Note: the PDK is modified. The flow below ran on ASAP7 with modified .lib files, in which the cells' delays, pin capacitances and power were randomly rescaled. The results are therefore not those of the original ASAP7. The other PDK files (.lef, .gds, wire RC) are unchanged.

$ cat src/rtl/cpu_pkg.sv
// rtl/cpu_pkg.sv - shared opcodes, states and instruction field positions
package cpu_pkg;

   localparam int CPU_DATA_W = 16;
   localparam int CPU_ADDR_W = 16;

   localparam logic [3:0] OP_LOADI = 4'b1000;
   localparam logic [3:0] OP_BEQZ  = 4'b1001;
   localparam logic [3:0] OP_JMP   = 4'b1010;
   localparam logic [3:0] OP_HALT  = 4'b1111;

   localparam int OP_HI    = 15;
   localparam int OP_LO    = 12;
   localparam int ALU_HI   = 14;
   localparam int ALU_LO   = 12;
   localparam int RD_HI    = 11;
   localparam int RD_LO    = 9;
   localparam int RS1_HI   = 8;
   localparam int RS1_LO   = 6;
   localparam int RS2_HI   = 5;
   localparam int RS2_LO   = 3;
   localparam int IMM9_HI  = 8;
   localparam int OFF12_HI = 11;

   typedef enum logic [2:0] {
      S_FETCH,
      S_DECODE,
      S_EXECUTE,
      S_WRITEBACK,
      S_HALT
   } state_t;

endpackage

$ cat src/rtl/multicycle_controller_if.sv
// rtl/multicycle_controller_if.sv - instruction-memory req/ack fetch bus
interface multicycle_controller_if
   import cpu_pkg::*;
#(
   parameter int DATA_W = CPU_DATA_W,
   parameter int ADDR_W = CPU_ADDR_W
);
   logic              imem_req;
   logic [ADDR_W-1:0] imem_addr;
   logic              imem_ack;
   logic [DATA_W-1:0] imem_rdata;

   modport master (
      output imem_req,
      output imem_addr,
      input  imem_ack,
      input  imem_rdata
   );

   modport slave (
      input  imem_req,
      input  imem_addr,
      output imem_ack,
      output imem_rdata
   );
endinterface

$ cat src/rtl/multicycle_controller_decode.sv
// rtl/multicycle_controller_decode.sv - combinational IR field and class decode
module instr_decode
   import cpu_pkg::*;
#(
   parameter int DATA_W = CPU_DATA_W
) (
   input  logic [DATA_W-1:0] i_ir,
   output logic [2:0]        o_read_reg1,
   output logic [2:0]        o_read_reg2,
   output logic [2:0]        o_write_reg,
   output logic [2:0]        o_alu_op,
   output logic              o_wb_sel,
   output logic [DATA_W-1:0] o_imm_out,
   output logic              o_is_rtype,
   output logic              o_is_loadi,
   output logic              o_is_beqz,
   output logic              o_is_jmp,
   output logic              o_is_halt,
   output logic              o_is_nop
);
   logic [3:0] w_op;

   // Opcode classes; anything with the top bit set that is not a named op is a NOP
   always_comb begin
      w_op       = i_ir[OP_HI:OP_LO];
      o_is_rtype = ~w_op[3];
      o_is_loadi = (w_op == OP_LOADI);
      o_is_beqz  = (w_op == OP_BEQZ);
      o_is_jmp   = (w_op == OP_JMP);
      o_is_halt  = (w_op == OP_HALT);
      o_is_nop   = w_op[3] & ~(o_is_loadi | o_is_beqz | o_is_jmp | o_is_halt);
   end

   // Register indices and datapath controls follow the IR in every state
   always_comb begin
      o_read_reg1 = o_is_beqz ? i_ir[RD_HI:RD_LO] : i_ir[RS1_HI:RS1_LO];
      o_read_reg2 = i_ir[RS2_HI:RS2_LO];
      o_write_reg = i_ir[RD_HI:RD_LO];
      o_alu_op    = i_ir[ALU_HI:ALU_LO];
      o_wb_sel    = o_is_loadi;
      o_imm_out   = {{(DATA_W-IMM9_HI-1){1'b0}}, i_ir[IMM9_HI:0]};
   end
endmodule

$ cat src/rtl/multicycle_controller.sv
// rtl/multicycle_controller.sv - multicycle fetch/decode/control stage with PC
module multicycle_controller
   import cpu_pkg::*;
#(
   parameter int              DATA_W   = CPU_DATA_W,
   parameter int              ADDR_W   = CPU_ADDR_W,
   parameter logic [ADDR_W-1:0] RESET_PC = '0
) (
   input  logic                clk,
   input  logic                rst,
   multicycle_controller_if.master bus,
   input  logic [DATA_W-1:0]   rs1_data,
   output logic [2:0]          ReadReg1,
   output logic [2:0]          ReadReg2,
   output logic [2:0]          WriteReg,
   output logic                reg_write,
   output logic                wb_sel,
   output logic [2:0]          alu_op,
   output logic [DATA_W-1:0]   imm_out,
   output logic                halted
);
   localparam logic [ADDR_W-1:0] PC_ONE = {{(ADDR_W-1){1'b0}}, 1'b1};

   state_t            r_state;
   logic [DATA_W-1:0] r_ir;
   logic [ADDR_W-1:0] r_pc;
   logic              r_req;
   logic              r_reg_write;
   logic              r_halted;

   logic              w_is_rtype;
   logic              w_is_loadi;
   logic              w_is_beqz;
   logic              w_is_jmp;
   logic              w_is_halt;
   logic              w_is_nop;
   logic [ADDR_W-1:0] w_off9;
   logic [ADDR_W-1:0] w_off12;

   instr_decode #(.DATA_W(DATA_W)) u_decode (
      .i_ir        (r_ir),
      .o_read_reg1 (ReadReg1),
      .o_read_reg2 (ReadReg2),
      .o_write_reg (WriteReg),
      .o_alu_op    (alu_op),
      .o_wb_sel    (wb_sel),
      .o_imm_out   (imm_out),
      .o_is_rtype  (w_is_rtype),
      .o_is_loadi  (w_is_loadi),
      .o_is_beqz   (w_is_beqz),
      .o_is_jmp    (w_is_jmp),
      .o_is_halt   (w_is_halt),
      .o_is_nop    (w_is_nop)
   );

   // Sign-extended branch/jump offsets, added to the already-incremented PC
   always_comb begin
      w_off9  = {{(ADDR_W-IMM9_HI-1){r_ir[IMM9_HI]}}, r_ir[IMM9_HI:0]};
      w_off12 = {{(ADDR_W-OFF12_HI-1){r_ir[OFF12_HI]}}, r_ir[OFF12_HI:0]};
   end

   assign bus.imem_req  = r_req;
   assign bus.imem_addr = r_pc;
   assign reg_write     = r_reg_write;
   assign halted        = r_halted;

   // Control FSM: req, write strobe and halt flag are set on the transition into their state
   always_ff @(posedge clk) begin
      if (!rst) begin
         r_state     <= S_FETCH;
         r_pc        <= RESET_PC;
         r_ir        <= '0;
         r_req       <= 1'b0;
         r_reg_write <= 1'b0;
         r_halted    <= 1'b0;
      end else begin
         r_reg_write <= 1'b0;
         case (r_state)
            S_FETCH: begin
               if (!r_req) begin
                  // Only reachable straight after reset: raise req, do not accept ack yet
                  r_req <= 1'b1;
               end else if (bus.imem_ack) begin
                  r_ir    <= bus.imem_rdata;
                  r_pc    <= r_pc + PC_ONE;
                  r_req   <= 1'b0;
                  r_state <= S_DECODE;
               end
            end
            S_DECODE: begin
               if (w_is_halt) begin
                  r_halted <= 1'b1;
                  r_state  <= S_HALT;
               end else if (w_is_jmp) begin
                  r_pc    <= r_pc + w_off12;
                  r_req   <= 1'b1;
                  r_state <= S_FETCH;
               end else if (w_is_loadi) begin
                  r_reg_write <= 1'b1;
                  r_state     <= S_WRITEBACK;
               end else if (w_is_nop) begin
                  r_req   <= 1'b1;
                  r_state <= S_FETCH;
               end else begin
                  r_state <= S_EXECUTE;
               end
            end
            S_EXECUTE: begin
               if (w_is_rtype) begin
                  r_reg_write <= 1'b1;
                  r_state     <= S_WRITEBACK;
               end else begin
                  if (w_is_beqz && (rs1_data == '0)) begin
                     r_pc <= r_pc + w_off9;
                  end
                  r_req   <= 1'b1;
                  r_state <= S_FETCH;
               end
            end
            S_WRITEBACK: begin
               r_req   <= 1'b1;
               r_state <= S_FETCH;
            end
            S_HALT: begin
               r_req    <= 1'b0;
               r_halted <= 1'b1;
            end
            default: begin
               r_req   <= 1'b0;
               r_state <= S_FETCH;
            end
         endcase
      end
   end
endmodule
$ cat src/flat_wrapper.sv
// flat-port wrapper written by rule: the top's interface ports become plain ports
module multicycle_controller_flat import cpu_pkg::*;
#(
   parameter int              DATA_W   = CPU_DATA_W,
   parameter int              ADDR_W   = CPU_ADDR_W,
   parameter logic [ADDR_W-1:0] RESET_PC = '0
)
  (clk, rst, rs1_data, ReadReg1, ReadReg2, WriteReg, reg_write, wb_sel, alu_op, imm_out, halted, bus_imem_req, bus_imem_addr, bus_imem_ack, bus_imem_rdata);
  multicycle_controller_if #(.DATA_W(DATA_W), .ADDR_W(ADDR_W)) bus_i ();
  input  logic clk;
  input  logic rst;
  input  logic [DATA_W-1:0] rs1_data;
  output logic [2:0] ReadReg1;
  output logic [2:0] ReadReg2;
  output logic [2:0] WriteReg;
  output logic reg_write;
  output logic wb_sel;
  output logic [2:0] alu_op;
  output logic [DATA_W-1:0] imm_out;
  output logic halted;
  output wire logic [$bits(bus_i.imem_req)-1:0] bus_imem_req;
  output wire logic [$bits(bus_i.imem_addr)-1:0] bus_imem_addr;
  input wire logic [$bits(bus_i.imem_ack)-1:0] bus_imem_ack;
  input wire logic [$bits(bus_i.imem_rdata)-1:0] bus_imem_rdata;
  assign bus_imem_req = bus_i.imem_req;
  assign bus_imem_addr = bus_i.imem_addr;
  assign bus_i.imem_ack = bus_imem_ack;
  assign bus_i.imem_rdata = bus_imem_rdata;
  multicycle_controller #(.DATA_W(DATA_W), .ADDR_W(ADDR_W), .RESET_PC(RESET_PC)) u_core (.clk(clk), .rst(rst), .bus(bus_i), .rs1_data(rs1_data), .ReadReg1(ReadReg1), .ReadReg2(ReadReg2), .WriteReg(WriteReg), .reg_write(reg_write), .wb_sel(wb_sel), .alu_op(alu_op), .imm_out(imm_out), .halted(halted));
endmodule
$ cat config.mk
export PLATFORM = asap7
export DESIGN_NAME = multicycle_controller_flat
export DESIGN_NICKNAME = d
export VERILOG_FILES = /design/src/rtl/cpu_pkg.sv /design/src/rtl/multicycle_controller_if.sv /design/src/rtl/multicycle_controller_decode.sv /design/src/rtl/multicycle_controller.sv /design/src/flat_wrapper.sv
export SDC_FILE = /design/constraint.sdc
export NUM_CORES = 1
export LEC_CHECK = 0
export BUFFER_PORTS_ARGS = -buffer_cell BUFx4_ASAP7_75t_R
export CORE_MARGIN = 3
export CORE_UTILIZATION = 52
export CORNER = WC
export CTS_BUF_LIST = BUFx4_ASAP7_75t_R BUFx8_ASAP7_75t_R
export DETAILED_ROUTE_END_ITERATION = 12
export PLACE_DENSITY = 0.79
export SLEW_MARGIN = 40
export SYNTH_ARGS = -nofsm -noshare
export SYNTH_HDL_FRONTEND = slang
export SYNTH_SLANG_ARGS = --single-unit
export TNS_END_PERCENT = 10
export WC_NLDM_LIB_FILES = /design/modified/asap7sc7p5t_AO_RVT_SS_nldm_211120.lib /design/modified/asap7sc7p5t_INVBUF_RVT_SS_nldm_220122.lib /design/modified/asap7sc7p5t_OA_RVT_SS_nldm_211120.lib /design/modified/asap7sc7p5t_SIMPLE_RVT_SS_nldm_211120.lib /design/modified/asap7sc7p5t_SEQ_RVT_SS_nldm_220123.lib
$ cat constraint.sdc
# times in ps, capacitances in fF
create_clock -name clk -period 600 [get_ports clk]
set_input_delay 60 -clock clk [delete_from_list [all_inputs] [get_ports clk]]
set_output_delay 60 -clock clk [all_outputs]
set_load 2 [all_outputs]
$ cat asap7_excerpts/config.mk
# Excerpt of asap7/config.mk
# The design's config.mk overrides what is set with ?=.
export DONT_USE_CELLS          = *x1p*_ASAP7* *xp*_ASAP7*
export DONT_USE_CELLS          += SDF* ICG*
export MIN_ROUTING_LAYER       ?= M2
export MIN_CLK_ROUTING_LAYER   ?= M4
export MAX_ROUTING_LAYER       ?= M7
$ cat asap7_excerpts/tech.lef
# Excerpt of asap7/lef/asap7_tech_1x_201209.lef
LAYER M1
  TYPE ROUTING ;
  DIRECTION VERTICAL ;
  PITCH 0.036 ;
  WIDTH 0.018 ;
END M1
LAYER M2
  TYPE ROUTING ;
  DIRECTION HORIZONTAL ;
  WIDTH 0.018 ;
  PITCH 0.045 0.036 ;
END M2
LAYER M3
  TYPE ROUTING ;
  DIRECTION VERTICAL ;
  PITCH 0.036 ;
  WIDTH 0.018 ;
END M3
LAYER M4
  TYPE ROUTING ;
  DIRECTION HORIZONTAL ;
  PITCH 0.048 ;
  WIDTH 0.024 ;
END M4
LAYER M5
  TYPE ROUTING ;
  DIRECTION VERTICAL ;
  PITCH 0.048 ;
  WIDTH 0.024 ;
END M5
LAYER M6
  TYPE ROUTING ;
  DIRECTION HORIZONTAL ;
  PITCH 0.064 ;
  WIDTH 0.032 ;
END M6
LAYER M7
  TYPE ROUTING ;
  DIRECTION VERTICAL ;
  PITCH 0.064 ;
  WIDTH 0.032 ;
  TYPE ROUTING ;
  DIRECTION VERTICAL ;
END M7
# Excerpt of asap7/lef/asap7sc7p5t_28_R_1x_220121a.lef
SITE asap7sc7p5t
  CLASS CORE ;
  SIZE 0.054 BY 0.270 ;
END asap7sc7p5t
$ cat asap7_excerpts/setRC.tcl
# Excerpt of asap7/setRC.tcl
# kohm/um and fF/um, for estimates until the routed wires are extracted.
set_layer_rc -layer M2 -resistance 4.62311E-02 -capacitance 1.84542E-01
set_layer_rc -layer M3 -resistance 3.63251E-02 -capacitance 1.53955E-01
set_layer_rc -layer M4 -resistance 2.03083E-02 -capacitance 1.89434E-01
set_layer_rc -layer M5 -resistance 1.93005E-02 -capacitance 1.71593E-01
set_layer_rc -layer M6 -resistance 1.18619E-02 -capacitance 1.76146E-01
set_layer_rc -layer M7 -resistance 1.25311E-02 -capacitance 1.47030E-01
set_wire_rc -signal -resistance 3.23151E-02 -capacitance 1.73323E-01
set_wire_rc -clock -resistance 5.13971E-02 -capacitance 1.44549E-01
$ cat asap7_excerpts/modified/cells.lib
/* modified .lib: these are not the original PDK's values */
/* Excerpt of the modified library that the flow read. Cells: for some kinds of gate, the type with
   the most total area after synthesis of run 1. It also covers part of the worst setup path after
   synthesis of run 1. Some of that path's arcs have their delay table, with only the index points
   near the path's slews and loads. Of an arc's conditions, only those that set its delay on the
   path are kept. Further tables are examples, with their first few index points only. All files
   have the units and conditions of the first. Everything else is left out. */
/* /design/modified/asap7sc7p5t_AO_RVT_SS_nldm_211120.lib (modified) */
library (asap7sc7p5t_AO_RVT_SS_nldm_211120) {
  delay_model : table_lookup;
  capacitive_load_unit (1,ff);
  leakage_power_unit : "1pW";
  time_unit : "1ps";
  voltage_unit : "1V";
  nom_voltage : 0.63;
  lu_table_template (delay_template_7x7_x1) {
    variable_1 : input_net_transition;
    variable_2 : total_output_net_capacitance;
  }
  power_lut_template (power_template_7x7_x1) {
    variable_1 : input_transition_time;
    variable_2 : total_output_net_capacitance;
  }
  cell (AO21x1_ASAP7_75t_R) {
    area : 0.08748;
    leakage_power () {
      value : 1755.13;
    }
    pin (Y) {
      direction : output;
      function : "(A1 * A2) + (B)";
      timing () {
        related_pin : "A2";
        timing_sense : positive_unate;
        timing_type : combinational;
        cell_fall (delay_template_7x7_x1) {
          index_1 ("10, 20, 40");
          index_2 ("0.72, 1.44, 2.88");
          values ( \
            "35.7761, 41.2789, 50.7415", \
            "39.2417, 44.7316, 54.2188", \
            "46.1426, 51.5598, 61.0717" \
          );
        }
      }
      internal_power () {
        related_pin : "B";
        when : "(!A1 * !A2)";
        rise_power (power_template_7x7_x1) {
          index_1 ("5, 10");
          index_2 ("0.72, 1.44");
          values ( \
            "0.0528431, 0.0545766", \
            "0.0513124, 0.053113" \
          );
        }
      }
    }
    pin (A1) {
      direction : input;
      capacitance : 0.540231;
      rise_capacitance : 0.540231;
      fall_capacitance : 0.532413;
    }
    pin (A2) {
      direction : input;
      capacitance : 0.554665;
      rise_capacitance : 0.554415;
      fall_capacitance : 0.554665;
    }
    pin (B) {
      direction : input;
      capacitance : 0.555598;
      rise_capacitance : 0.551608;
      fall_capacitance : 0.555598;
    }
  }
}
/* /design/modified/asap7sc7p5t_INVBUF_RVT_SS_nldm_220122.lib (modified) */
library (asap7sc7p5t_INVBUF_RVT_SS_nldm_211120) {
  lu_table_template (delay_template_7x7_x1) {
    variable_1 : input_net_transition;
    variable_2 : total_output_net_capacitance;
  }
  power_lut_template (power_template_7x7_x1) {
    variable_1 : input_transition_time;
    variable_2 : total_output_net_capacitance;
  }
  cell (BUFx2_ASAP7_75t_R) {
    area : 0.0729;
    leakage_power () {
      value : 3658.65;
    }
    pin (Y) {
      direction : output;
      function : "A";
      internal_power () {
        related_pin : "A";
        rise_power (power_template_7x7_x1) {
          index_1 ("5, 10, 20");
          index_2 ("1.44, 2.88, 5.76");
          values ( \
            "0.0944845, 0.098788, 0.102156", \
            "0.0931783, 0.0973376, 0.100741", \
            "0.0903044, 0.093829, 0.0974225" \
          );
        }
      }
    }
    pin (A) {
      direction : input;
      capacitance : 0.52676;
      rise_capacitance : 0.52676;
      fall_capacitance : 0.52663;
    }
  }
  cell (BUFx6f_ASAP7_75t_R) {
    area : 0.1458;
    pin (Y) {
      direction : output;
      function : "A";
      timing () {
        related_pin : "A";
        timing_sense : positive_unate;
        timing_type : combinational;
        cell_fall (delay_template_7x7_x1) {
          index_1 ("40, 80");
          index_2 ("5.76, 11.52, 23.04");
          values ( \
            "38.3143, 43.818, 53.5783", \
            "48.4946, 54.3267, 64.3121" \
          );
        }
      }
    }
    pin (A) {
      direction : input;
      capacitance : 1.16401;
      rise_capacitance : 1.16401;
      fall_capacitance : 1.16274;
    }
  }
  cell (INVx1_ASAP7_75t_R) {
    area : 0.04374;
    leakage_power () {
      value : 1053.67;
    }
    pin (Y) {
      direction : output;
      function : "!A";
      timing () {
        related_pin : "A";
        timing_sense : negative_unate;
        timing_type : combinational;
        cell_fall (delay_template_7x7_x1) {
          index_1 ("40, 80");
          index_2 ("0.72, 1.44, 2.88, 5.76");
          values ( \
            "12.574, 16.4734, 22.3469, 32.1108", \
            "16.9572, 22.5784, 30.8195, 42.9408" \
          );
        }
      }
    }
    pin (A) {
      direction : input;
      capacitance : 0.590341;
      rise_capacitance : 0.590341;
      fall_capacitance : 0.589674;
    }
  }
}
/* /design/modified/asap7sc7p5t_OA_RVT_SS_nldm_211120.lib (modified) */
library (asap7sc7p5t_OA_RVT_SS_nldm_211120) {
  lu_table_template (delay_template_7x7_x1) {
    variable_1 : input_net_transition;
    variable_2 : total_output_net_capacitance;
  }
  cell (OA211x2_ASAP7_75t_R) {
    area : 0.11664;
    leakage_power () {
      value : 3052.82;
    }
    pin (Y) {
      direction : output;
      function : "(A1 * B * C) + (A2 * B * C)";
    }
    pin (A1) {
      direction : input;
      capacitance : 0.37559;
      rise_capacitance : 0.373545;
      fall_capacitance : 0.37559;
    }
    pin (A2) {
      direction : input;
      capacitance : 0.399564;
      rise_capacitance : 0.399564;
      fall_capacitance : 0.399191;
    }
    pin (B) {
      direction : input;
      capacitance : 0.302902;
      rise_capacitance : 0.302902;
      fall_capacitance : 0.298746;
    }
    pin (C) {
      direction : input;
      capacitance : 0.311379;
      rise_capacitance : 0.311379;
      fall_capacitance : 0.305663;
    }
  }
  cell (OA21x2_ASAP7_75t_R) {
    area : 0.10206;
    pin (Y) {
      direction : output;
      function : "(A1 * B) + (A2 * B)";
      timing () {
        related_pin : "B";
        timing_sense : positive_unate;
        timing_type : combinational;
        when : "(A1 * !A2)";
        cell_fall (delay_template_7x7_x1) {
          index_1 ("20, 40");
          index_2 ("1.44, 2.88");
          values ( \
            "20.0511, 23.0151", \
            "24.6301, 27.6223" \
          );
        }
      }
    }
    pin (A1) {
      direction : input;
      capacitance : 0.425794;
      rise_capacitance : 0.421915;
      fall_capacitance : 0.425794;
    }
    pin (A2) {
      direction : input;
      capacitance : 0.450627;
      rise_capacitance : 0.450627;
      fall_capacitance : 0.44998;
    }
    pin (B) {
      direction : input;
      capacitance : 0.441235;
      rise_capacitance : 0.441235;
      fall_capacitance : 0.436204;
    }
  }
}
/* /design/modified/asap7sc7p5t_SIMPLE_RVT_SS_nldm_211120.lib (modified) */
library (asap7sc7p5t_SIMPLE_RVT_SS_nldm_211120) {
  lu_table_template (delay_template_7x7_x1) {
    variable_1 : input_net_transition;
    variable_2 : total_output_net_capacitance;
  }
  cell (AND3x1_ASAP7_75t_R) {
    area : 0.08748;
    leakage_power () {
      value : 2955.29;
    }
    pin (Y) {
      direction : output;
      function : "(A * B * C)";
      timing () {
        related_pin : "A";
        timing_sense : positive_unate;
        timing_type : combinational;
        cell_rise (delay_template_7x7_x1) {
          index_1 ("5, 10");
          index_2 ("0.72, 1.44, 2.88");
          values ( \
            "32.6866, 38.6328, 48.9485", \
            "33.9204, 39.8316, 50.1768" \
          );
        }
      }
    }
    pin (A) {
      direction : input;
      capacitance : 0.630968;
      rise_capacitance : 0.629103;
      fall_capacitance : 0.630968;
    }
    pin (B) {
      direction : input;
      capacitance : 0.587803;
      rise_capacitance : 0.587803;
      fall_capacitance : 0.577282;
    }
    pin (C) {
      direction : input;
      capacitance : 0.586894;
      rise_capacitance : 0.586894;
      fall_capacitance : 0.57434;
    }
  }
  cell (FAx1_ASAP7_75t_R) {
    area : 0.20412;
    pin (CON) {
      direction : output;
      function : "(!A * !B) + (!A * !CI) + (!B * !CI)";
      timing () {
        related_pin : "B";
        timing_sense : negative_unate;
        timing_type : combinational;
        when : "(!A * CI)";
        cell_rise (delay_template_7x7_x1) {
          index_1 ("10, 20, 40");
          index_2 ("0.72, 1.44, 2.88");
          values ( \
            "21.859, 28.2128, 40.6633", \
            "23.6316, 30.0445, 42.7343", \
            "27.6501, 34.0592, 46.5715" \
          );
        }
      }
    }
    pin (SN) {
      direction : output;
      function : "(A * B * !CI) + (A * !B * CI) + (!A * B * CI) + (!A * !B * !CI)";
    }
    pin (A) {
      direction : input;
      capacitance : 1.73186;
      rise_capacitance : 1.73186;
      fall_capacitance : 1.72846;
    }
    pin (B) {
      direction : input;
      capacitance : 1.89496;
      rise_capacitance : 1.89391;
      fall_capacitance : 1.89496;
    }
    pin (CI) {
      direction : input;
      capacitance : 1.43798;
      rise_capacitance : 1.43325;
      fall_capacitance : 1.43798;
    }
  }
  cell (MAJx2_ASAP7_75t_R) {
    area : 0.13122;
    leakage_power () {
      value : 3524.75;
    }
    pin (Y) {
      direction : output;
      function : "(A * B) + (A * C) + (B * C)";
    }
    pin (A) {
      direction : input;
      capacitance : 0.572556;
      rise_capacitance : 0.572262;
      fall_capacitance : 0.572556;
    }
    pin (B) {
      direction : input;
      capacitance : 1.07762;
      rise_capacitance : 1.06896;
      fall_capacitance : 1.07762;
    }
    pin (C) {
      direction : input;
      capacitance : 0.9091;
      rise_capacitance : 0.9091;
      fall_capacitance : 0.907341;
    }
  }
  cell (NAND2x1_ASAP7_75t_R) {
    area : 0.08748;
    leakage_power () {
      value : 1019.9;
    }
    pin (Y) {
      direction : output;
      function : "(!A) + (!B)";
      timing () {
        related_pin : "A";
        timing_sense : negative_unate;
        timing_type : combinational;
        cell_rise (delay_template_7x7_x1) {
          index_1 ("20, 40");
          index_2 ("0.72, 1.44, 2.88");
          values ( \
            "17.6803, 21.8551, 30.0428", \
            "23.5312, 28.3123, 36.6421" \
          );
        }
      }
    }
    pin (A) {
      direction : input;
      capacitance : 0.767666;
      rise_capacitance : 0.767666;
      fall_capacitance : 0.740709;
    }
    pin (B) {
      direction : input;
      capacitance : 0.767289;
      rise_capacitance : 0.767212;
      fall_capacitance : 0.767289;
    }
  }
  cell (NOR2x1_ASAP7_75t_R) {
    area : 0.08748;
    leakage_power () {
      value : 2488.66;
    }
    pin (Y) {
      direction : output;
      function : "(!A * !B)";
      timing () {
        related_pin : "A";
        timing_sense : negative_unate;
        timing_type : combinational;
        cell_rise (delay_template_7x7_x1) {
          index_1 ("5, 10");
          index_2 ("0.72, 1.44");
          values ( \
            "11.0163, 14.6899", \
            "12.3057, 16.0065" \
          );
        }
      }
    }
    pin (A) {
      direction : input;
      capacitance : 0.761566;
      rise_capacitance : 0.739605;
      fall_capacitance : 0.761566;
    }
    pin (B) {
      direction : input;
      capacitance : 0.77408;
      rise_capacitance : 0.77408;
      fall_capacitance : 0.772684;
    }
  }
  cell (OR3x1_ASAP7_75t_R) {
    area : 0.08748;
    leakage_power () {
      value : 1646.38;
    }
    pin (Y) {
      direction : output;
      function : "(A) + (B) + (C)";
    }
    pin (A) {
      direction : input;
      capacitance : 0.631556;
      rise_capacitance : 0.631556;
      fall_capacitance : 0.630705;
    }
    pin (B) {
      direction : input;
      capacitance : 0.587538;
      rise_capacitance : 0.579955;
      fall_capacitance : 0.587538;
    }
    pin (C) {
      direction : input;
      capacitance : 0.588138;
      rise_capacitance : 0.577863;
      fall_capacitance : 0.588138;
    }
  }
  cell (OR5x1_ASAP7_75t_R) {
    area : 0.11664;
    pin (Y) {
      direction : output;
      function : "(A) + (B) + (C) + (D) + (E)";
      timing () {
        related_pin : "A";
        timing_sense : positive_unate;
        timing_type : combinational;
        cell_fall (delay_template_7x7_x1) {
          index_1 ("10, 20, 40");
          index_2 ("0.72, 1.44, 2.88, 5.76");
          values ( \
            "48.5839, 54.3866, 63.5698, 78.3523", \
            "49.8641, 55.6717, 64.8659, 79.666", \
            "53.3012, 59.0945, 68.2732, 83.0734" \
          );
        }
      }
    }
    pin (A) {
      direction : input;
      capacitance : 0.555517;
      rise_capacitance : 0.555517;
      fall_capacitance : 0.553122;
    }
    pin (B) {
      direction : input;
      capacitance : 0.49995;
      rise_capacitance : 0.492778;
      fall_capacitance : 0.49995;
    }
    pin (C) {
      direction : input;
      capacitance : 0.498173;
      rise_capacitance : 0.488837;
      fall_capacitance : 0.498173;
    }
    pin (D) {
      direction : input;
      capacitance : 0.499645;
      rise_capacitance : 0.488649;
      fall_capacitance : 0.499645;
    }
    pin (E) {
      direction : input;
      capacitance : 0.54242;
      rise_capacitance : 0.530287;
      fall_capacitance : 0.54242;
    }
  }
  cell (TIELOx1_ASAP7_75t_R) {
    area : 0.04374;
    leakage_power () {
      value : 3.12825;
    }
    pin (L) {
      direction : output;
      function : "0";
    }
  }
  cell (XNOR2x2_ASAP7_75t_R) {
    area : 0.16038;
    leakage_power () {
      value : 4231.15;
    }
    pin (Y) {
      direction : output;
      function : "(A * B) + (!A * !B)";
    }
    pin (A) {
      direction : input;
      capacitance : 1.10067;
      rise_capacitance : 1.09968;
      fall_capacitance : 1.10067;
    }
    pin (B) {
      direction : input;
      capacitance : 1.04773;
      rise_capacitance : 1.04773;
      fall_capacitance : 0.943851;
    }
  }
  cell (XOR2x2_ASAP7_75t_R) {
    area : 0.16038;
    pin (Y) {
      direction : output;
      function : "(A * !B) + (!A * B)";
      timing () {
        related_pin : "A";
        timing_sense : positive_unate;
        timing_type : combinational;
        when : "!B";
        cell_fall (delay_template_7x7_x1) {
          index_1 ("10, 20");
          index_2 ("5.76, 11.52, 23.04");
          values ( \
            "62.9337, 80.4031, 112.775", \
            "66.1375, 83.6106, 115.996" \
          );
        }
      }
    }
    pin (A) {
      direction : input;
      capacitance : 1.03365;
      rise_capacitance : 0.955879;
      fall_capacitance : 1.03365;
    }
    pin (B) {
      direction : input;
      capacitance : 1.09941;
      rise_capacitance : 1.09941;
      fall_capacitance : 1.08965;
    }
  }
}
/* /design/modified/asap7sc7p5t_SEQ_RVT_SS_nldm_220123.lib (modified) */
library (asap7sc7p5t_SEQ_RVT_SS_nldm_220123) {
  lu_table_template (delay_template_7x7) {
    variable_1 : input_net_transition;
    variable_2 : total_output_net_capacitance;
  }
  power_lut_template (passive_power_template_7x1) {
    variable_1 : input_transition_time;
  }
  cell (DFFHQNx1_ASAP7_75t_R) {
    area : 0.2916;
    leakage_power () {
      value : 3305.65;
    }
    pin (QN) {
      direction : output;
      function : "IQN";
      timing () {
        related_pin : "CLK";
        timing_sense : non_unate;
        timing_type : rising_edge;
        cell_fall (delay_template_7x7) {
          index_1 ("5, 10");
          index_2 ("1.44, 2.88");
          values ( \
            "89.6117, 104.782", \
            "91.7097, 106.895" \
          );
        }
      }
    }
    pin (CLK) {
      direction : input;
      capacitance : 0.513634;
      rise_capacitance : 0.513552;
      fall_capacitance : 0.513634;
      internal_power () {
        when : "(!D * !QN)";
        fall_power (passive_power_template_7x1) {
          index_1 ("5, 10, 20");
          values ( \
            "0.428737, 0.426739, 0.422847" \
          );
        }
      }
    }
    pin (D) {
      direction : input;
      capacitance : 0.603435;
      rise_capacitance : 0.603435;
      fall_capacitance : 0.596456;
    }
    ff (IQN,IQNN) {
      clocked_on : "CLK";
      next_state : "!D";
    }
  }
}
The following results are with the modified .lib, not the original.
## The excerpt's cells in the synthesized netlist of run 1

Instances and area:

| library cell | number | area of all instances (um2) |
|---|---|---|
| DFFHQNx1 | 38 | 11.081 |
| BUFx2 | 62 | 4.520 |
| AO21x1 | 41 | 3.587 |
| XNOR2x2 | 17 | 2.726 |
| OA211x2 | 23 | 2.683 |
| OA21x2 | 24 | 2.449 |
| OR3x1 | 24 | 2.100 |
| AND3x1 | 21 | 1.837 |
| INVx1 | 41 | 1.793 |
| NAND2x1 | 15 | 1.312 |
| MAJx2 | 7 | 0.919 |
| NOR2x1 | 6 | 0.525 |
| XOR2x2 | 2 | 0.321 |
| BUFx6f | 2 | 0.292 |
| OR5x1 | 2 | 0.233 |
| FAx1 | 1 | 0.204 |
| TIELOx1 | 1 | 0.044 |
| types not in the excerpt (26) | 95 | 11.372 |
| all cells | 422 | 47.997 |

## Cell delays on the worst setup path before layout of run 1

No wires, ideal clock.

| launch | value |
|---|---|
| path type | reg-to-reg |
| clock arrival at the launching flip-flop | 0.0 ps |

Arc by arc:

| library cell | timing arc | edge in and out | input transition (ps) | load capacitance (fF) | arc delay (ps) |
|---|---|---|---|---|---|
| DFFHQNx1 | CLK to QN | rise to fall | 0.0 | 1.75 | 90.8 |
| BUFx6f | A to Y | fall to fall | 50.3 | 6.92 | 42.0 |
| XOR2x2 | A to Y | fall to fall | 19.6 | 5.91 | 66.5 |
| AO21x1 | A1 to Y | fall to fall | 45.7 | 1.89 | 58.1 |
| FAx1 | B to CON | fall to rise | 33.0 | 1.17 | 30.3 |
| INVx1 | A to Y | rise to fall | 51.0 | 2.10 | 21.2 |
| AO221x1 | B1 to Y | fall to fall | 22.8 | 0.44 | 52.0 |
| OA21x2 | B to Y | fall to fall | 21.1 | 0.98 | 19.4 |
| AO21x1 | A1 to Y | fall to fall | 11.4 | 0.55 | 36.5 |
| AO21x1 | A2 to Y | fall to fall | 16.9 | 2.08 | 47.9 |
| OR5x1 | A to Y | fall to fall | 33.8 | 1.74 | 59.9 |
| NAND2x1 | A to Y | fall to rise | 30.6 | 1.68 | 26.7 |
| XNOR2x1 | A to Y | rise to rise | 32.7 | 0.54 | 39.8 |
| AO21x2 | A1 to Y | rise to rise | 25.0 | 0.60 | 37.2 |

| at the end point | value |
|---|---|
| arrival | 628.2 ps |
| data required time | 566.5 ps |
| slack | -61.7 ps |

The following results are with the modified .lib, not the original.
==> impl_summary.txt, run 1 <==
----------------------------------------------------
[Status]
  Status ... finished with violations
  Violations in the final reports ... negative setup slack

[STA]
  Slack of the critical path ... -37.9 ps
  Clk_skew ... 5.36 ps
  Unrepaired setup endpoints after global routing ... true
  Hold Fails Final Rpt ... 0
  Worst slew slack as a fraction of its limit ... 0.542
  Worst Max-Slew Pin Slew ... 147 ps
  Shortest clock period the worst path allows after layout ... 638 ps
  Period utilisation layout ... 1.06
  Achievable clock frequency ... 1570 MHz
  Count of pins over their slew limit ... 0
  Setup TNS ... -86.7 ps
  Endpoints failing setup ... 5
  Worst hold slack ... 10.8 ps

[Logic synthesis]
  Share of the yosys chip area belonging to registers ... 0.231
  Number of standard cells after synthesis ... 422
  Post-synthesis cell area ... 48.0 um2
  Syn avg cell area ... 0.114 um2
  Async S/R FF share, synth ... 0
  Count of unique library cells instantiated by Yosys ... 43
  Count of yosys warnings during synthesis ... 1
  Prevailing post-synth register cell ... DFFHQNx1_ASAP7_75t_R
  Post-synthesis register bit count ... 38

[Final layout]
  Area growth syn-to-layout ... 18.1%
  Proportion of layout cells with a drive suffix above 1 ... 0.482
  Leading cell type in the layout, fill and taps excluded ... BUFx4_ASAP7_75t_R
  Number of fill cells in the layout ... 500
  Footprint of the multi-input gates ... 30.0 um2
  Final-stage net count ... 518
  Commonest cells after routing, fill and taps aside ... BUFx4_ASAP7_75t_R, INVx1_ASAP7_75t_R, AO21x1_ASAP7_75t_R
  FF/Latch Area ... 11.1 um2
  Inserted Diodes ... 0

[Pwr]
  Leakage ... 1320 nW
  Max IR drop VDD ... 1.52 mV
  Overall Power ... 0.000235 W
  Cell Pwr Density ... 4150 nW/um2

[Routing]
  Detailed-route DRC error count ... 0
  Wire length on M3 ... 561 um
  Length of routed wiring on M2 ... 373 um
  Residual antenna-violating net count after detailed routing ... 0
  Vias post-DR ... 3,894
  Wirelength per Cell ... 2.17 um
  Top routing layer in use ... M5
  Final routed wirelength across all metal layers ... 1190 um
  Iteration-0 DRC count of the detailed router ... 90
  M4 routed WL ... 153 um
  First-pass detailed-route iteration total ... 4
  Number of vias per cell after detailed routing ... 7.07

[Worst setup path]
  Worst setup SP type ... register
  Reg2reg path depth ... 12
  Critical R2R Capture ... u_core.bus.imem_addr[10]
  Arrival time at the worst endpoint ... 699 ps
  Register-to-register path setup slack ... -38 ps
  Worst r2r src ... u_core.r_state[1]
  Category of the worst setup path capture point ... register
  Classification of the worst setup path ... reg -> reg
  Crit path max fanout ... 4
  Worst setup path endpoint ... u_core.bus.imem_addr[10]
  Crit path required time ... 662 ps
  Critical path startpoint ... u_core.r_state[1]

[Clock tree]
  Clock edge transition at the registers on the reported setup and hold paths ... 42 ps
  Insertion delay to the later sink of the worst-skew pair ... 83 ps
  # clock sinks ... 38
  Number of buffers added by the clock tree synthesis step ... 5
  Max Root-Sink Buffers ... 2
  TritonCTS clock tree ... built
  Root Buffer Master ... BUFx4_ASAP7_75t_R
  H-Tree Level Count ... 2

[Place]
  Half-perimeter wire length of the detailed placement result ... 986 um
  Gp weighted congestion ... 0.557
  Port Buffer Count ... 75

[Floorplanning]
  Total die area ... 244 um2
  Count of boundary I/O pins ... 83
  Std-Cell Rows ... 34
  Starting utilization of the core area ... 0.547
  Horizontal die dimension ... 15.6 um
  Vertical extent of the die ... 15.6 um
  Total core area ... 87.7 um2

[Flow run]
  Maximum capacitance violations ... 0

[Global routing]
  Overall routing resource usage ... 0.0573
  Via count of the first global-routing pass ... 3,777
  Pin count of the biggest net entering global routing ... 41
  Remaining global-route overflow ... 0
  Global-route wire length before repair ... 1840 um

[Worst hold path]
  Tightest Hold Check Type ... in -> reg

----------------------------------------------------
## worst min path at each step
| stage | start | endpoint | slack [ps] | depth (start not counted) |
|---|---|---|---|---|
| 6_report | bus_imem_rdata[11] | u_core.r_ir[11] | 11 | 2 |
| 5_1_grt | bus_imem_rdata[5] | u_core.r_ir[5] | 7 | 2 |
| 3_3_place_gp | u_core.halted | u_core.halted | 92 | 2 |
| 4_1_cts | bus_imem_rdata[11] | u_core.r_ir[11] | 11 | 2 |
| 3_5_place_dp | u_core.halted | u_core.halted | 93 | 2 |
| 2_1_floorplan | u_core.halted | u_core.halted | 98 | 2 |
## routing by layer
metal | track usage | up-vias
M6 | 0 | 0
M7 | 0 | -
M4 | 0.0335 | 87
M1 | - | 1538
M2 | 0.104 | 2023
M3 | 0.113 | 246
M5 | 0.0300 | 0
## power by group
| group | internal (W) | switching (W) |
|---|---|---|
| Combinational | 0.0000468 | 0.0000670 |
| Clock | 0.0000101 | 0.0000250 |
| Sequential | 0.0000725 | 0.0000125 |
| Total | 0.000129 | 0.000104 |
## timing repair
action                     in CTS  in global routing
pin swaps                       6                  6
setup endpoints to repair       4                  9
cloned                          0                  0
setup buffers                   2                  2
hold buffers                    0                  0
resized for setup               0                  4
## flip-flops by register name, summed over array words and instances, names as in the netlist
register / cells
u_core.bus.imem_addr: 16
u_core.bus.imem_req: 1
u_core.halted: 1
u_core.r_ir: 16
u_core.r_state: 3
u_core.reg_write: 1
## kinds of logic (layout without fill, tap and decap cells)
group                      after synthesis  count (layout)  share of synthesized area
adders and majority gates                8               8                     0.0234
AOI/OAI and AO/OA                      118             118                      0.272
xor gates and xnor gates                23              23                     0.0781
other                                    1               7                   0.000911
and+or+nand+nor                        125             125                      0.251
buffers and inverters                  109             164                      0.144
DFF                                     38              38                      0.231
## through the flow
stage | utilization | std cells | setup WS, ps | area (um2)
floorplan | - | 428 | -56.3 | 48.3
global placement | 0.630 | 537 | -31.9 | 55.3
detailed placement | 0.632 | 539 | -41.7 | 55.5
CTS | 0.643 | 549 | -38.5 | 56.4
global route | 0.646 | 551 | -60.1 | 56.7
finish | 0.646 | 551 | -37.9 | 56.7
## area by class of cell
type	count	area share
multi-input cells	274	0.529
clock inverters	3	0.00515
well taps	68	0.0350
flip-flops and latches	38	0.196
inverters	43	0.0337
tie cells	7	0.00540
clock buffers	5	0.00900
repair buffers	113	0.187
## worst max-delay path, cell delays in order, from the launching register on
cell and delay [ps]:
DFFHQNx1_ASAP7_75t_R 119, XNOR2x2_ASAP7_75t_R 77, OR3x1_ASAP7_75t_R 43, FAx1_ASAP7_75t_R 27, INVx1_ASAP7_75t_R 23, AO221x1_ASAP7_75t_R 54
OA21x2_ASAP7_75t_R 20, AO21x1_ASAP7_75t_R 37, AO21x1_ASAP7_75t_R 48, OR5x1_ASAP7_75t_R 66, NAND2x1_ASAP7_75t_R 26, XNOR2x1_ASAP7_75t_R 38
AO21x2_ASAP7_75t_R 38
## Yosys cell counts, types with 5 or more instances
master	n	area, um2
AND2x2_ASAP7_75t_R	20	1.75
AND3x1_ASAP7_75t_R	21	1.84
AND4x1_ASAP7_75t_R	7	0.714
AO21x1_ASAP7_75t_R	41	3.59
AOI21x1_ASAP7_75t_R	7	0.816
BUFx2_ASAP7_75t_R	62	4.52
DFFHQNx1_ASAP7_75t_R	38	11.1
INVx1_ASAP7_75t_R	41	1.79
MAJx2_ASAP7_75t_R	7	0.919
NAND2x1_ASAP7_75t_R	15	1.31
NAND3x1_ASAP7_75t_R	5	0.802
NOR2x1_ASAP7_75t_R	6	0.525
OA211x2_ASAP7_75t_R	23	2.68
OA21x2_ASAP7_75t_R	24	2.45
OAI21x1_ASAP7_75t_R	6	0.700
OR2x2_ASAP7_75t_R	6	0.525
OR3x1_ASAP7_75t_R	24	2.10
OR4x1_ASAP7_75t_R	14	1.43
XNOR2x2_ASAP7_75t_R	17	2.73
(Power assumes the default switching activity.)
==> run 2, diff against run 1 <==
- SYNTH_HIERARCHICAL: not set -> 1
- SYNTH_MINIMUM_KEEP_SIZE: not set -> 0
The following results are with the modified .lib, not the original.
==> impl_summary.txt, run 2 <==
----------------------------------------------------
[Global routing]
  Overall routing resource usage ... 0.0602 (was 0.0573)
  Global-route wire length before repair ... 1940 um (was 1840 um)
  Most used routing layer ... M3 (unchanged)
  M4 track demand over resource in global routing ... 0.0464 (was 0.0335)
  M3 global-route usage ... 0.122 (was 0.113)
  Remaining global-route overflow ... 0 (unchanged)
  Via count of the first global-routing pass ... 3,841 (was 3,777)
  Pin count of the biggest net entering global routing ... 39 (was 41)
  Grt M2 use ... 0.109 (was 0.104)

[Worst setup path]
  Worst setup SP type ... register (unchanged)
  Crit path required time ... 661 ps (was 662 ps)
  Crit path max fanout ... 3 (was 4)
  Critical-path cell list ... XOR2x2 -> AND2x4 -> AO21x1 -> FAx1 -> INVx1 -> AO221x1 -> OA21x2 -> OA21x2 -> OR5x1 -> AO32x1 -> XNOR2x1 -> OAI21x1 -> AND3x2 (was XNOR2x2 -> OR3x1 -> FAx1 -> INVx1 -> AO221x1 -> OA21x2 -> AO21x1 -> AO21x1 -> OR5x1 -> NAND2x1 -> XNOR2x1 -> AO21x2)
  Stage delay of the slowest cell on the critical path ... 108 ps (was 119 ps)
  Category of the worst setup path capture point ... register (unchanged)
  Critical-path cell with the highest stage delay ... DFFHQNx1_ASAP7_75t_R (unchanged)
  Cell repeated most along the worst path ... OA21x2_ASAP7_75t_R (was AO21x1_ASAP7_75t_R)
  Classification of the worst setup path ... reg -> reg (unchanged)
  Worst r2r src ... u_core/r_state[0] (was u_core.r_state[1])
  Arrival time at the worst endpoint ... 706 ps (was 699 ps)
  Reg2reg path depth ... 13 (was 12)
  Critical path startpoint ... u_core/r_state[0] (was u_core.r_state[1])

[Floorplanning]
  Std-Cell Rows ... 35 (was 34)
  Vertical extent of the die ... 15.7 um (was 15.6 um)
  Count of boundary I/O pins ... 83 (unchanged)
  Total die area ... 248 um2 (was 244 um2)
  Horizontal die dimension ... 15.7 um (was 15.6 um)
  Starting utilization of the core area ... 0.538 (was 0.547)
  Total core area ... 91.9 um2 (was 87.7 um2)

[Final layout]
  Commonest cells after routing, fill and taps aside ... BUFx4_ASAP7_75t_R, INVx1_ASAP7_75t_R, BUFx2_ASAP7_75t_R (was BUFx4_ASAP7_75t_R, INVx1_ASAP7_75t_R, AO21x1_ASAP7_75t_R)
  Inserted Diodes ... 0 (unchanged)
  Finished layout cell area ... 58.8 um2 (was 56.7 um2)
  Footprint of the multi-input gates ... 30.0 um2 (about the same)
  Proportion of layout cells with a drive suffix above 1 ... 0.499 (was 0.482)
  Area growth syn-to-layout ... 19.0% (was 18.1%)
  Number of fill cells in the layout ... 508 (was 500)
  Leading cell type in the layout, fill and taps excluded ... BUFx4_ASAP7_75t_R (unchanged)
  Final-stage net count ... 548 (was 518)
  FF/Latch Area ... 11.1 um2 (about the same)
  Util after Layout ... 0.640 (was 0.646)

[Logic synthesis]
  Post-synthesis cell area ... 49.4 um2 (was 48.0 um2)
  Fraction of post-synthesis cell area in the top cell type by area ... 0.224 (was 0.231)
  Library cell with the highest instance count after synthesis ... BUFx2_ASAP7_75t_R (unchanged)
  Top cells by area in the synthesized netlist ... DFFHQNx1_ASAP7_75t_R, BUFx2_ASAP7_75t_R, AO21x1_ASAP7_75t_R (unchanged)
  Count of yosys warnings during synthesis ... 34 (was 1)
  Cell taking the most area after synthesis ... DFFHQNx1_ASAP7_75t_R (unchanged)
  Number of standard cells after synthesis ... 435 (was 422)
  Most common library cells after synthesis ... BUFx2_ASAP7_75t_R, INVx1_ASAP7_75t_R, DFFHQNx1_ASAP7_75t_R (was BUFx2_ASAP7_75t_R, AO21x1_ASAP7_75t_R, INVx1_ASAP7_75t_R)
  Share of the yosys chip area belonging to registers ... 0.224 (was 0.231)
  Count of unique library cells instantiated by Yosys ... 48 (was 43)
  Prevailing post-synth register cell ... DFFHQNx1_ASAP7_75t_R (unchanged)
  Async S/R FF share, synth ... 0 (unchanged)
  Post-synthesis register bit count ... 38 (unchanged)
  Syn avg cell area ... 0.114 um2 (about the same)

[Routing]
  Final routed wirelength across all metal layers ... 1250 um (was 1190 um)
  Wirelength per Cell ... 2.15 um (was 2.17 um)
  First-pass detailed-route iteration total ... 4 (unchanged)
  Vias post-DR ... 4,110 (was 3,894)
  Residual antenna-violating net count after detailed routing ... 0 (unchanged)
  Number of vias per cell after detailed routing ... 7.05 (was 7.07)
  Detailed-route DRC error count ... 0 (unchanged)
  Iteration-0 DRC count of the detailed router ... 93 (was 90)

[STA]
  Slack of the critical path ... -45.0 ps (was -37.9 ps)
  Clk_skew ... 6.47 ps (was 5.36 ps)
  Achievable clock frequency ... 1550 MHz (was 1570 MHz)
  Worst slew slack as a fraction of its limit ... 0.631 (was 0.542)
  Worst hold slack ... 10.8 ps (about the same)
  Endpoints failing setup ... 6 (was 5)
  Worst Max-Slew Pin Slew ... 118 ps (was 147 ps)
  Count of pins over their slew limit ... 0 (unchanged)
  Unrepaired setup endpoints after global routing ... true (unchanged)
  Period utilisation layout ... 1.07 (was 1.06)
  Shortest clock period the worst path allows after layout ... 645 ps (was 638 ps)
  Setup TNS ... -111 ps (was -86.7 ps)
  Hold Fails Final Rpt ... 0 (unchanged)

[Place]
  Port Buffer Count ... 75 (unchanged)
  Half-perimeter wire length of the detailed placement result ... 1020 um (was 986 um)
  Post-detailed-placement cell area ... 57.8 um2 (was 55.5 um2)
  Gp weighted congestion ... 0.586 (was 0.557)

[Worst hold path]
  Hold Startpoint ... bus_imem_rdata[12] (was bus_imem_rdata[11])
  Min-Delay Path Depth ... 2 (unchanged)
  Tightest Hold Check Type ... in -> reg (unchanged)

[Pwr]
  Leakage ... 1410 nW (was 1320 nW)
  Max IR drop VDD ... 1.34 mV (was 1.52 mV)
  Overall Power ... 0.000172 W (was 0.000235 W)
  Cell Pwr Density ... 2920 nW/um2 (was 4150 nW/um2)

[Clock tree]
  Max Root-Sink Buffers ... 2 (unchanged)
  Number of buffers added by the clock tree synthesis step ... 5 (unchanged)
  TritonCTS clock tree ... built (unchanged)
  Insertion delay to the later sink of the worst-skew pair ... 84 ps (was 83 ps)
  # clock sinks ... 38 (unchanged)
  Root Buffer Master ... BUFx4_ASAP7_75t_R (unchanged)
  Clock edge transition at the registers on the reported setup and hold paths ... 43 ps (was 42 ps)
  H-Tree Level Count ... 2 (unchanged)

[Flow run]
  Maximum capacitance violations ... 0 (unchanged)

[Status]
  Status ... finished with violations (unchanged)
  Violations in the final reports ... negative setup slack (unchanged)

----------------------------------------------------
run 2: cell count changes after synthesis, moves of 5 or more:
| cell | before | now |
|---|---|---|
| INVx1_ASAP7_75t_R | 41 | 50 |
| BUFx2_ASAP7_75t_R | 62 | 55 |
| OA21x2_ASAP7_75t_R | 24 | 19 |
| AO21x1_ASAP7_75t_R | 41 | 34 |
| AND5x1_ASAP7_75t_R | 1 | 7 |
run 2: logic make-up (layout without fill, tap and decap cells):
group | Yosys count | in the layout | synth area share
simple gates | 136 | 136 | 0.264
buf+inv | 121 | 193 | 0.167
compound gates | 114 | 114 | 0.262
flops | 38 | 38 | 0.224
xor+xnor | 20 | 20 | 0.0661
fa+ha+maj | 5 | 5 | 0.0148
other cells | 1 | 7 | 0.000886
run 2: per-layer routing:
layer | vias to the layer above | wire length [um]
M1 | 1625 | -
M2 | 2154 | 389
M3 | 282 | 599
M4 | 49 | 211
M5 | 0 | 54
M6 | 0 | 0
M7 | - | 0
run 2: layout make-up:
| cell class | instances | area share |
|---|---|---|
| clock buffer | 5 | 0.00868 |
| clock inverter | 3 | 0.00496 |
| inverter | 52 | 0.0397 |
| multi-input combinational | 275 | 0.511 |
| sequential | 38 | 0.189 |
| tap | 70 | 0.0347 |
| tie | 7 | 0.00521 |
| timing repair buffer | 133 | 0.206 |
run 2: power breakdown:
group | switching (W) | internal [W]
logic | 0.0000378 | 0.0000271
clock network | 0.0000259 | 0.0000102
registers | 0.00000514 | 0.0000640
run 2: metrics by stage:
stage	worst slack [ps]	instances
2_1_floorplan	-91.0	441
3_3_place_gp	-26.7	574
3_5_place_dp	-39.9	574
4_1_cts	-44.8	583
5_1_grt	-60.0	583
6_report	-45.0	583
run 2: final timing paths:
kind | to | slack (ps)
max | u_core/bus.imem_addr[14] | -45
min | u_core/r_ir[12] | 11
max reg2reg | u_core/bus.imem_addr[14] | -45
min reg2reg | u_core/halted | 93
run 2: worst max-delay path, delay by kind of cell, from the launching register on:
| family | cells | cell delay (ps) |
|---|---|---|
| flops | 1 | 108 |
| fa+ha+maj | 1 | 30 |
| buf+inv | 1 | 21 |
| compound gates | 6 | 220 |
| xor+xnor | 2 | 108 |
| simple gates | 3 | 136 |
run 2: what timing repair did:
item,4_1_cts,5_1_grt
setup buffers,1,0
pin swaps,2,1
endpoints found under the setup margin,13,15
hold buffers,0,0
gates resized for setup,2,1
